$ cat src/rtl/crc16_t_pkg.sv
// crc16_t_pkg: shared FSM encoding, USB CRC16 constants, PID codes and output register type
package crc16_t_pkg;
  localparam logic [2:0] S_IDLE   = 3'd0;
  localparam logic [2:0] S_PID    = 3'd1;
  localparam logic [2:0] S_DATA   = 3'd2;
  localparam logic [2:0] S_CRC_LO = 3'd3;
  localparam logic [2:0] S_CRC_HI = 3'd4;
  localparam logic [15:0] CRC16_POLY = 16'h8005;
  localparam logic [15:0] CRC16_INIT = 16'hFFFF;
  localparam logic [7:0] PID_DATA0 = 8'hC3;
  localparam logic [7:0] PID_DATA1 = 8'h4B;
  localparam logic [7:0] PID_DATA2 = 8'h87;
  localparam logic [7:0] PID_MDATA = 8'h0F;
  typedef struct packed {
    logic       valid;
    logic       sop;
    logic       eop;
    logic [7:0] data;
  } lp_reg_t;
  // transmitted CRC is the register bit-reversed and inverted
  function automatic logic [15:0] crc16_final(input logic [15:0] c);
    logic [15:0] r;
    for (int i = 0; i < 16; i++) r[i] = ~c[15-i];
    return r;
  endfunction
endpackage

$ cat src/rtl/crc16_byte.sv
// crc16_byte: combinational USB CRC16 update over one byte, bits taken LSB-first
// ports: crc_in current register, data_in payload byte, crc_out next register
module crc16_byte
  import crc16_t_pkg::*;
(
  input  logic [15:0] crc_in,
  input  logic [7:0]  data_in,
  output logic [15:0] crc_out
);
  logic [15:0] c;
  always_comb begin
    c = crc_in;
    for (int i = 0; i < 8; i++) c = {c[14:0], 1'b0} ^ ((c[15] ^ data_in[i]) ? CRC16_POLY : 16'h0000);
  end
  assign crc_out = c;
endmodule

$ cat src/rtl/crc16_t.sv
// crc16_t: USB data-packet transmitter stage appending CRC16 behind a single output register
// ports: clk/rst_n (async active-low); lt_* link-side PID+payload in with ready/cancel;
//        data_on start permission; lp_* PHY-side bytes out with ready/cancel;
//        lp_eop_en pulses when the CRC high byte is taken; len_err pulses on payload overflow
module crc16_t
  import crc16_t_pkg::*;
#(
  parameter int MAX_LEN = 1024
) (
  input  logic       i_crc16_t_clk,
  input  logic       i_crc16_t_rst_n,
  input  logic       i_crc16_t_tx_lt_sop,
  input  logic       i_crc16_t_tx_lt_eop,
  input  logic       i_crc16_t_tx_lt_valid,
  input  logic [7:0] i_crc16_t_tx_lt_data,
  input  logic       i_crc16_t_tx_lt_cancle,
  output logic       o_crc16_t_tx_lt_ready,
  input  logic       i_crc16_t_tx_data_on,
  output logic       o_crc16_t_tx_lp_sop,
  output logic       o_crc16_t_tx_lp_eop,
  output logic       o_crc16_t_tx_lp_valid,
  output logic [7:0] o_crc16_t_tx_lp_data,
  output logic       o_crc16_t_tx_lp_cancle,
  input  logic       i_crc16_t_tx_lp_ready,
  output logic       o_crc16_t_tx_lp_eop_en,
  output logic       o_crc16_t_len_err
);
  logic [2:0] state_q, state_d;
  logic [15:0] crc_q, crc_d, crc_nx, crc_fin;
  logic [10:0] cnt_q, cnt_d;
  lp_reg_t lp_q, lp_d;
  logic cancle_q, cancle_d, eop_en_q, eop_en_d, len_err_q, len_err_d;
  logic out_free, in_pkt, accept, ovf, cancel;
  assign out_free = !lp_q.valid | i_crc16_t_tx_lp_ready;
  assign in_pkt = (state_q == S_PID) | (state_q == S_DATA);
  assign o_crc16_t_tx_lt_ready = (in_pkt | ((state_q == S_IDLE) & i_crc16_t_tx_data_on)) & out_free;
  assign accept = i_crc16_t_tx_lt_valid & o_crc16_t_tx_lt_ready;
  assign ovf = accept & in_pkt & (cnt_q == 11'(MAX_LEN));
  // overflow aborts the packet exactly like a link cancel, and wins over the byte
  assign cancel = (state_q != S_IDLE) & (i_crc16_t_tx_lt_cancle | ovf);
  assign crc_fin = crc16_final(crc_q);
  crc16_byte u_crc (
    .crc_in (crc_q),
    .data_in(i_crc16_t_tx_lt_data),
    .crc_out(crc_nx)
  );
  always_comb begin
    state_d = state_q;
    crc_d = crc_q;
    cnt_d = cnt_q;
    lp_d = (lp_q.valid & i_crc16_t_tx_lp_ready) ? '0 : lp_q;
    cancle_d = 1'b0;
    eop_en_d = 1'b0;
    len_err_d = ovf;
    if (cancel) begin
      state_d = S_IDLE;
      crc_d = CRC16_INIT;
      cnt_d = '0;
      lp_d = '0;
      cancle_d = 1'b1;
    end else begin
      if (state_q == S_IDLE && accept && i_crc16_t_tx_lt_sop) begin
        lp_d = {1'b1, 1'b1, 1'b0, i_crc16_t_tx_lt_data};
        crc_d = CRC16_INIT;
        cnt_d = '0;
        state_d = i_crc16_t_tx_lt_eop ? S_CRC_LO : S_DATA;
      end
      if (in_pkt && accept) begin
        lp_d = {1'b1, 1'b0, 1'b0, i_crc16_t_tx_lt_data};
        crc_d = crc_nx;
        cnt_d = cnt_q + 11'd1;
        state_d = i_crc16_t_tx_lt_eop ? S_CRC_LO : S_DATA;
      end
      if (state_q == S_CRC_LO && out_free) begin
        lp_d = {1'b1, 1'b0, 1'b0, crc_fin[7:0]};
        state_d = S_CRC_HI;
      end
      // CRC_HI first loads the high byte (eop set), then waits for the PHY to take it
      if (state_q == S_CRC_HI && !lp_q.eop && out_free) lp_d = {1'b1, 1'b0, 1'b1, crc_fin[15:8]};
      if (state_q == S_CRC_HI && lp_q.eop && lp_q.valid && i_crc16_t_tx_lp_ready) begin
        state_d = S_IDLE;
        eop_en_d = 1'b1;
      end
      if (state_q > S_CRC_HI) state_d = S_IDLE;
    end
  end
  always_ff @(posedge i_crc16_t_clk or negedge i_crc16_t_rst_n) begin
    if (!i_crc16_t_rst_n) begin
      state_q <= S_IDLE;
      crc_q <= CRC16_INIT;
      cnt_q <= '0;
      lp_q <= '0;
      cancle_q <= 1'b0;
      eop_en_q <= 1'b0;
      len_err_q <= 1'b0;
    end else begin
      state_q <= state_d;
      crc_q <= crc_d;
      cnt_q <= cnt_d;
      lp_q <= lp_d;
      cancle_q <= cancle_d;
      eop_en_q <= eop_en_d;
      len_err_q <= len_err_d;
    end
  end
  assign o_crc16_t_tx_lp_valid = lp_q.valid;
  assign o_crc16_t_tx_lp_sop = lp_q.sop;
  assign o_crc16_t_tx_lp_eop = lp_q.eop;
  assign o_crc16_t_tx_lp_data = lp_q.data;
  assign o_crc16_t_tx_lp_cancle = cancle_q;
  assign o_crc16_t_tx_lp_eop_en = eop_en_q;
  assign o_crc16_t_len_err = len_err_q;
endmodule

$ cat config.mk
export PLATFORM = asap7
export DESIGN_NAME = crc16_t
export DESIGN_NICKNAME = d
export VERILOG_FILES = /design/src/rtl/crc16_t_pkg.sv /design/src/rtl/crc16_byte.sv /design/src/rtl/crc16_t.sv
export SDC_FILE = /design/constraint.sdc
export NUM_CORES = 1
export LEC_CHECK = 0
export ABC_AREA = 0
export BUFFER_PORTS_ARGS = -buffer_cell BUFx2_ASAP7_75t_R
export CORE_AREA = 0.8 0.8 8.8 9
export CORNER = BC
export CTS_CLUSTER_DIAMETER = 20
export CTS_CLUSTER_SIZE = 24
export DETAILED_ROUTE_END_ITERATION = 7
export DIE_AREA = 0 0 9.6 9.8
export GPL_ROUTABILITY_DRIVEN = 0
export PLACE_DENSITY = 0.89
export REMOVE_ABC_BUFFERS = 1
export SLEW_MARGIN = 20
export SYNTH_ARGS = -nofsm -noshare
export SYNTH_HDL_FRONTEND = slang
export SYNTH_SLANG_ARGS = --single-unit
$ cat constraint.sdc
# times in ps, capacitances in fF
create_clock -name i_crc16_t_clk -period 320 [get_ports i_crc16_t_clk]
set_input_delay 0 -clock i_crc16_t_clk [delete_from_list [all_inputs] [get_ports i_crc16_t_clk]]
set_output_delay 0 -clock i_crc16_t_clk [all_outputs]
set_load 0.5 [all_outputs]
[Yosys cells after proc, flatten, opt, wreduce, memory -nomap -nowiden]
Cells that the tools add are included.
Operators by class
  bitwise gates (word level): 43
  muxes and demuxes: 30
  add/subtract/negate cells: 1
  reduce and logical (&&, ||, !) cells: 16
  $lt $le $gt $ge: 1
  divide/modulo/power cells: 0
  eq/ne operators: 5
  multiply operators: 0
  shift operators: 0
Operators by type and width (count)
  $mux 16: 11
  $xor 16x16->16: 8
  $mux 11: 9
  $mux 3: 6
  $not 1->1: 16
  $reduce_bool 6->1: 2
  $add 11x1->11 const B: 1
  $eq 11x11->1 const B: 1
  $logic_and 1x1->1: 9
  $xor 1x1->1: 8
  $and 1x1->1: 7
  $eq 3x2->1 const B: 2
  $reduce_bool 3->1: 2
  $mux 1: 4
  $or 1x1->1: 4
  $eq 3x1->1 const B: 1
  $eq 3x3->1 const B: 1
  $gt 3x3->1 const B: 1
  $logic_not 3->1: 1
  $logic_not 1->1: 2
Word-level totals
  bits in read-only memories: 0
  output and inout port bits: 15
  latch bits: 0
  memory bits (writable): 0
  memories kept: 0
  bits in registers: 44
  logic and storage cells: 106
  bits of input ports: 16

[Logic depth before layout (Yosys ltp)]
Gate-level depths: netlist of the first run.
  word-level depth: 26
  gate-level depth with buffers: 10
  mapped depth without buffers: 7

[By module]
From an unflattened synthesis of the first run, not the netlist that was laid out.
Second synthesis, totals
  cell total of the unflattened synthesis: 257
  area total of the unflattened synthesis: 38.418 µm²
By module, submodules not included
  crc16_t: seq. area each 16.680 µm², instances 1, area each 34.088 µm², cells an instance 228
  crc16_byte: seq. area each 0.000 µm², instances 1, area each 4.330 µm², cells an instance 29

[Least setup slack after synthesis of the first run]
OpenSTA, ideal clock, no wires.
  path type: reg-to-reg
  start point: register state_q[0]
  end point: register cnt_q[9]
  required time: 305.4 ps
  clock period less this slack: 239.4 ps
  path buffers: 3
  slack: 80.6 ps
  data arrival time: 224.8 ps
  cell stages (with the launch flop): 11
  setup time: 14.6 ps
  cells stage by stage: DFFASRHQNx1 > OA21x2 > OA211x2 > BUFx6f > AO31x2 > INVx2 > AND3x1 > BUFx6f > BUFx12f > AND3x1 > AO21x2
On the way
  longest elaborated chain between the ends: 10
  elaborated cells on any way between the ends: 19
  classes of those cells: eq/ne: 2; mux: 2; bitwise: 9; reduce/logical: 6
Ends and longest elaborated chain
  start: declaration: RTL line crc16_t.sv:28  | logic [2:0] state_q, state_d;
  start signal: assignment: RTL line crc16_t.sv:97  | state_q <= state_d;
  $eq 3x1->1 (tied with other cells): RTL line crc16_t.sv:35  | assign in_pkt = (state_q == S_PID) | (state_q == S_DATA);
  $or 1x1->1 / $and 1x1->1 (equally long branches): RTL line crc16_t.sv:35, crc16_t.sv:36
  $or 1x1->1: RTL line crc16_t.sv:36  | assign o_crc16_t_tx_lt_ready = (in_pkt | ((state_q == S_IDLE) & i_crc16_t_tx_data_on)) & out_free;
  $and 1x1->1: RTL line crc16_t.sv:36
  $and 1x1->1: RTL line crc16_t.sv:37  | assign accept = i_crc16_t_tx_lt_valid & o_crc16_t_tx_lt_ready;
  $and 1x1->1 (2 in a row): RTL line crc16_t.sv:38  | assign ovf = accept & in_pkt & (cnt_q == 11'(MAX_LEN));
  $or 1x1->1: RTL line crc16_t.sv:40  | assign cancel = (state_q != S_IDLE) & (i_crc16_t_tx_lt_cancle | ovf);
  $and 1x1->1: RTL line crc16_t.sv:40
  $reduce_bool 3->1 (no line) / $mux 11 (equally long branches)
  end signal: assignment: RTL line crc16_t.sv:99  | cnt_q <= cnt_d;
  end: declaration: RTL line crc16_t.sv:30  | logic [10:0] cnt_q, cnt_d;
Several ways; a longest one is shown, not always the timed one.
A chain may end at the register's enable or synchronous reset.

[Final worst setup path of the first run]
  start point: register state_q[0]
  end point: register cnt_q[0]
Same word-level chain as after synthesis.

==> results of run 1 <==
## registers in the layout (all words and copies together), names as in the netlist
| signal | count |
|---|---|
| o_crc16_t_tx_lp_eop | 1 |
| crc_q | 16 |
| o_crc16_t_tx_lp_valid | 1 |
| o_crc16_t_tx_lp_sop | 1 |
| o_crc16_t_tx_lp_eop_en | 1 |
| o_crc16_t_tx_lp_data | 8 |
| state_q | 3 |
| o_crc16_t_len_err | 1 |
| o_crc16_t_tx_lp_cancle | 1 |
| cnt_q | 11 |
## power breakdown
group	switching (mW)	internal, mW
Combinational	0.227	0.250
Sequential	0.0554	0.248
Clock	0.0719	0.0465
## worst max-delay path, cell delays in order (launching register included)
cell	delay (ps)
DFFASRHQNx1	65
OA21x2	25
OA211x2	36
AO31x2	19
INVx2	6
AND3x1	56
BUFx3	34
AO21x1	17
## layout make-up
class	instances	area share, %
timing repair buffer	64	10.6
inverter	36	3.58
clock inverter	2	0.361
multi-input combinational	144	38.3
clock buffer	6	1.35
tap	60	3.94
sequential	44	37.5
tie	44	4.33
## logic make-up (layout without fill, tap and decap cells)
family	Yosys count	count (layout)
flops	44	44
buf+inv	45	108
xor+xnor	22	22
other cells	1	44
compound gates	73	73
simple gates	49	49
## per-stage QoR
stage                     cell area [um2]  setup WS, ps  instances
after global routing                 44.4          37.3        400
after floorplan                      37.2          10.3        268
after global placement               41.3          57.0        360
after CTS                            44.4          46.0        399
final                                44.4          41.2        400
after detailed placement             41.3          51.6        360
## placed cells by master (no fill, tap or decap), drive strengths merged
cell type and count:
AND3 11, TIEHI 44, NOR2 5, OA21 6, AOI21 3, XNOR2 19
XOR2 3, INV 38, AND2 6, AO222 5, OR3 4, OAI21 2
OA211 4, BUF 70, AO22 5, OR4 2, OR2 5, AND4 10
AO21 26, NAND2 4, AND5 2, AOI22 16, AO31 1, AO32 5
DFFASRHQN 44
## per-layer routing
layer	global-route usage, %	vias up	wire, um
M1	-	990	-
M6	0	0	0
M4	2.33	31	85
M5	2.98	0	20
M7	0	-	0
M3	18.9	217	343
M2	20.8	1404	210
## path summary, 6_finish.rpt
kind	from	to	slack, ps
max in group asynchronous	i_crc16_t_rst_n	state_q[0]	250
setup reg to reg	state_q[0]	cnt_q[0]	41
hold reg to reg	crc_q[4]	crc_q[12]	40
hold / removal	i_crc16_t_rst_n	cnt_q[8]	3
setup / recovery	state_q[0]	cnt_q[0]	41
min in group i_crc16_t_clk	i_crc16_t_tx_lt_cancle	o_crc16_t_tx_lp_eop	5
## repair_timing
| item | CTS | global route |
|---|---|---|
| setup endpoints to repair | 0 | 0 |
| setup buffers | 0 | 0 |
| hold endpoints to repair | 49 | 1 |
| hold buffers | 31 | 1 |
==> impl_metrics.env, run 1 <==
export IMPL_status="completed"
export IMPL_syn_area_per_cell_um2=0.157
export IMPL_routed_wl_um=659
export IMPL_io_buffers=30
export IMPL_start_kind="flip-flop"
export IMPL_grt_pass1_wl_um=1130
export IMPL_ctsHtreeMaxLevel=2
export IMPL_yosysTopAreaCell="DFFASRHQNx1"
export IMPL_hp_class="input port to async pin"
export IMPL_dominantRegCellSynth="DFFASRHQNx1"
export IMPL_fmax_mhz=3590
export IMPL_io_pin_count=31
export IMPL_fp_dieW_um=9.60
export IMPL_skew_ps=4.18
export IMPL_finalCritPeriodShare_pct=87.1
export IMPL_worstPathArrival_ps=307
export IMPL_setup_viol=0
export IMPL_cts_num_sinks=44
export IMPL_yosysWarnings=1
export IMPL_final_core_util_pct=69.1
export IMPL_drv_cap=0
export IMPL_cts_tree="built"
export IMPL_async_reset_ff_share_pct=100
export IMPL_setup_tns_final_ps=0
export IMPL_synth_seq_cells=44
export IMPL_rows=30
export IMPL_yosys_area_share_simple_pct=13.0
export IMPL_die_area_um2=94.1
export IMPL_root_buffer="BUFx2"
export IMPL_start_util_pct=57.1
export IMPL_grt_usage_pct=9.22
export IMPL_clk_latency_ps=42
export IMPL_cts_buffers=5
export IMPL_powerDensity_mw_per_mm2=20200
export IMPL_rsz0062_at_grt="no"
export IMPL_clk_pin_slew_ps=31
export IMPL_synth_compound_area_share_pct=23.8
export IMPL_post_cts_resized=0
export IMPL_critPathMaxFanout=21
export IMPL_grt_max_degree=30
export IMPL_post_drt_wl_per_cell_um=1.65
export IMPL_synthAdderAreaFrac_pct=0
export IMPL_finalCriticalPeriod_ps=279
export IMPL_die_y_um=9.80
export IMPL_timing_slew_headroom_pct=61.4
export IMPL_nFillCells=285
export IMPL_synth_area_leaders="DFFASRHQNx1 45%, XNOR2x2 8.3%, AOI22x1 6.4%"
export IMPL_cts_buffer_depth=2
export IMPL_final_seq_area_um2=16.7
export IMPL_yosysTopAreaCellShare_pct=45.5
export IMPL_syn2layout_area_growth_pct=21.1
export IMPL_synthTopCellsByCount="44 x DFFASRHQNx1, 35 x INVx1, 19 x XNOR2x2, 18 x AO21x1, 16 x AOI22x1"
export IMPL_r2r_cells=7
export IMPL_maxSlewViolCount=0
export IMPL_grt_pass1_vias=2565
export IMPL_crit_required_ps=349
export IMPL_finalNetCount=355
export IMPL_synth_cell_type_count=34
export IMPL_overflow=0
export IMPL_yosysMostFrequentCell="DFFASRHQNx1"
export IMPL_peakVddDrop_v=0.00470
export IMPL_crit_type="flip-flop to flip-flop"
export IMPL_drtAntennaViolNets=0
export IMPL_worst_pin_slew_ps=123
export IMPL_p_leak_nw=23.2
export IMPL_first_pass_iters=4
export IMPL_coreArea_um2=64.3
export IMPL_dpl_hpwl_um=457
export IMPL_synth_comb_area_leader="compound AO/OA/AOI/OAI gates"
export IMPL_multiInputGateArea_um2=17.0
export IMPL_drc=0
export IMPL_synth_cell_area_um2=36.7
export IMPL_drive_above_1_share_pct=40.3
export IMPL_synthCells=234
export IMPL_seq_area_frac_synth_pct=45.5
export IMPL_n_antenna_cell=0
export IMPL_drt_initial_drc_count=101
export IMPL_end_kind="flip-flop"
export IMPL_via_count=2642
export IMPL_holdWs_ps=2.51
export IMPL_avgViaCountPerCell=6.61
export IMPL_synthXorXnorAreaFrac_pct=9.61
export IMPL_total_power_mw=0.899
export IMPL_finalHoldViolations=0
No activity file was read; power rests on OpenSTA's default activity.
==> run 2, diff against run 1 <==
--- a/config.mk
+++ b/config.mk
@@ -7,14 +7,14 @@
 export LEC_CHECK = 0
 export ABC_AREA = 0
 export BUFFER_PORTS_ARGS = -buffer_cell BUFx2_ASAP7_75t_R
-export CORE_AREA = 0.8 0.8 8.8 9
+export CORE_AREA = 1 1 10.7 10.9
 export CORNER = BC
 export CTS_CLUSTER_DIAMETER = 20
 export CTS_CLUSTER_SIZE = 24
 export DETAILED_ROUTE_END_ITERATION = 7
-export DIE_AREA = 0 0 9.6 9.8
+export DIE_AREA = 0 0 11.7 11.9
 export GPL_ROUTABILITY_DRIVEN = 0
-export PLACE_DENSITY = 0.89
+export PLACE_DENSITY = 0.67
 export REMOVE_ABC_BUFFERS = 1
 export SLEW_MARGIN = 20
 export SYNTH_ARGS = -nofsm -noshare
==> impl_metrics.env, run 2 (same netlist as run 1, synthesis figures left out) <==
export IMPL_status="completed"
export IMPL_die_y_um=11.9
export IMPL_drt_initial_drc_count=71
export IMPL_path_delay_family="compound AO/OA/AOI/OAI gates"
export IMPL_setup_tns_final_ps=0
export IMPL_fmax_mhz=3520
export IMPL_total_power_mw=0.885
export IMPL_endpoint="crc_q[8]"
export IMPL_worstPathArrival_ps=320
export IMPL_finalHoldViolations=0
export IMPL_avgViaCountPerCell=6.27
export IMPL_drv_cap=0
export IMPL_finalNetCount=354
export IMPL_routed_wl_um=671
export IMPL_drive_above_1_share_pct=40.1
export IMPL_root_buffer="BUFx2"
export IMPL_final_cell_mix="67 x BUFx2, 44 x DFFASRHQNx1, 44 x TIEHIx1, 35 x INVx1, 19 x XNOR2x2"
export IMPL_syn2layout_area_growth_pct=21.4
export IMPL_p_leak_nw=23.0
export IMPL_grt_max_degree=29
export IMPL_finalCritPeriodShare_pct=88.7
export IMPL_startpoint="state_q[0]"
export IMPL_worst_r2r_endpoint="crc_q[8]"
export IMPL_cp_cell_sequence="OA21x2 > OA211x2 > AO31x2 > INVx2 > AND3x1 > BUFx3 > AOI22x1"
export IMPL_worst_pin_slew_ps=114
export IMPL_hp_class="input port to flip-flop"
export IMPL_critPathMaxStageDelay_ps=66
export IMPL_nFillCells=496
export IMPL_grt_pass1_wl_um=1130
export IMPL_cts_tree="built"
export IMPL_r2r_setup_slack_ps=36
export IMPL_rows=36
export IMPL_cts_buffers=5
export IMPL_clk_pin_slew_ps=33
export IMPL_regMostFlops="crc_q"
export IMPL_wl_m3_um=348
export IMPL_maxSlewViolCount=0
export IMPL_finalCriticalPeriod_ps=284
export IMPL_peakVddDrop_v=0.00471
export IMPL_dp_cells=371
export IMPL_wirelength_m2_um=253
export IMPL_critPathMaxFanout=21
export IMPL_powerDensity_mw_per_mm2=19900
export IMPL_die_area_um2=139
export IMPL_post_drt_wl_per_cell_um=1.63
export IMPL_rsz0062_at_grt="no"
export IMPL_cts_buffer_depth=2
export IMPL_crit_required_ps=356
export IMPL_end_kind="flip-flop"
export IMPL_overflow=0
export IMPL_largest_reg_flops=16
export IMPL_setup_viol=0
export IMPL_first_pass_iters=4
export IMPL_dpl_hpwl_um=469
export IMPL_coreArea_um2=94.0
export IMPL_drtAntennaViolNets=0
export IMPL_n_antenna_cell=0
export IMPL_skew_ps=5.76
export IMPL_design_area_um2=44.6
export IMPL_ctsHtreeMaxLevel=2
export IMPL_postLayoutSetupSlackWorst_ps=36.3
export IMPL_place_area_um2=41.6
export IMPL_reg2reg_from="state_q[0]"
export IMPL_clk_latency_ps=43
export IMPL_wl_m4_um=48
export IMPL_start_util_pct=39.1
export IMPL_grt_usage_pct=6.23
export IMPL_holdWs_ps=2.97
export IMPL_fp_dieW_um=11.7
export IMPL_worstHoldStart="i_crc16_t_tx_lt_eop"
export IMPL_final_cells=411
export IMPL_via_count=2579
export IMPL_io_pin_count=31
export IMPL_path_depth=7
export IMPL_drc=0
export IMPL_io_buffers=30
export IMPL_crit_slowest_cell="DFFASRHQNx1"
export IMPL_critPathBufInv=2
export IMPL_mostFrequentLayoutCell="BUFx2"
export IMPL_final_core_util_pct=47.4
export IMPL_post_cts_resized=0
export IMPL_r2r_cells=7
export IMPL_start_kind="flip-flop"
export IMPL_cts_num_sinks=44
export IMPL_timing_slew_headroom_pct=64.4
export IMPL_preCtsSetupSlack_ps=49.4
export IMPL_crit_type="flip-flop to flip-flop"
export IMPL_grt_pass1_vias=2521
==> run 2: changes by cell type in the layout (fill, tap and decap cells not counted), sizes merged <==
cell,before,now
INV,38,39
BUF,70,68
==> run 2: report_power, final <==
group	switching [mW]	internal [mW]	total, mW
logic	0.228	0.250	0.478
registers	0.0547	0.248	0.303
clock network	0.0755	0.0282	0.104
total	0.358	0.526	0.885
==> run 2: final cells by class <==
class | instances | area (um2) | share of cell area (%)
well taps | 72 | 2.10 | 4.71
flip-flops and latches | 44 | 16.7 | 37.4
multi-input cells | 144 | 17.0 | 38.2
clock inverters | 3 | 0.262 | 0.589
tie cells | 44 | 1.92 | 4.32
repair buffers | 63 | 4.61 | 10.3
inverters | 36 | 1.59 | 3.57
clock buffers | 5 | 0.365 | 0.818
==> run 2: layer usage <==
layer	GRT usage [%]	part of all wire, %
M2	13.1	38
M3	13.6	52
M4	1.65	7.2
M5	1.92	3.0
M6	0	0
M7	0	0
==> run 2: how the worst min path moves through the flow <==
stage | to | slack [ps] | cells past startpoint
2_1_floorplan | crc_q[0] | -26 | 0
3_3_place_gp | o_crc16_t_tx_lp_sop | 19 | 2
3_5_place_dp | o_crc16_t_tx_lp_sop | 18 | 2
4_1_cts | o_crc16_t_tx_lp_eop | 2 | 5
5_1_grt | o_crc16_t_tx_lp_eop | 2 | 5
6_report | state_q[0] | 3 | 5
==> run 2: worst min-delay path, delay by kind of cell <==
family / cells / cell delay [ps]
buffers and inverters: 3 / 35
AO/OA/AOI/OAI: 1 / 14
AND/OR/NAND/NOR: 1 / 12
==> run 2: repair_timing <==
item | in CTS | in global routing
hold endpoints to repair | 51 | 0
hold buffers | 32 | 0
setup buffers | 0 | 0
setup endpoints to repair | 0 | 0
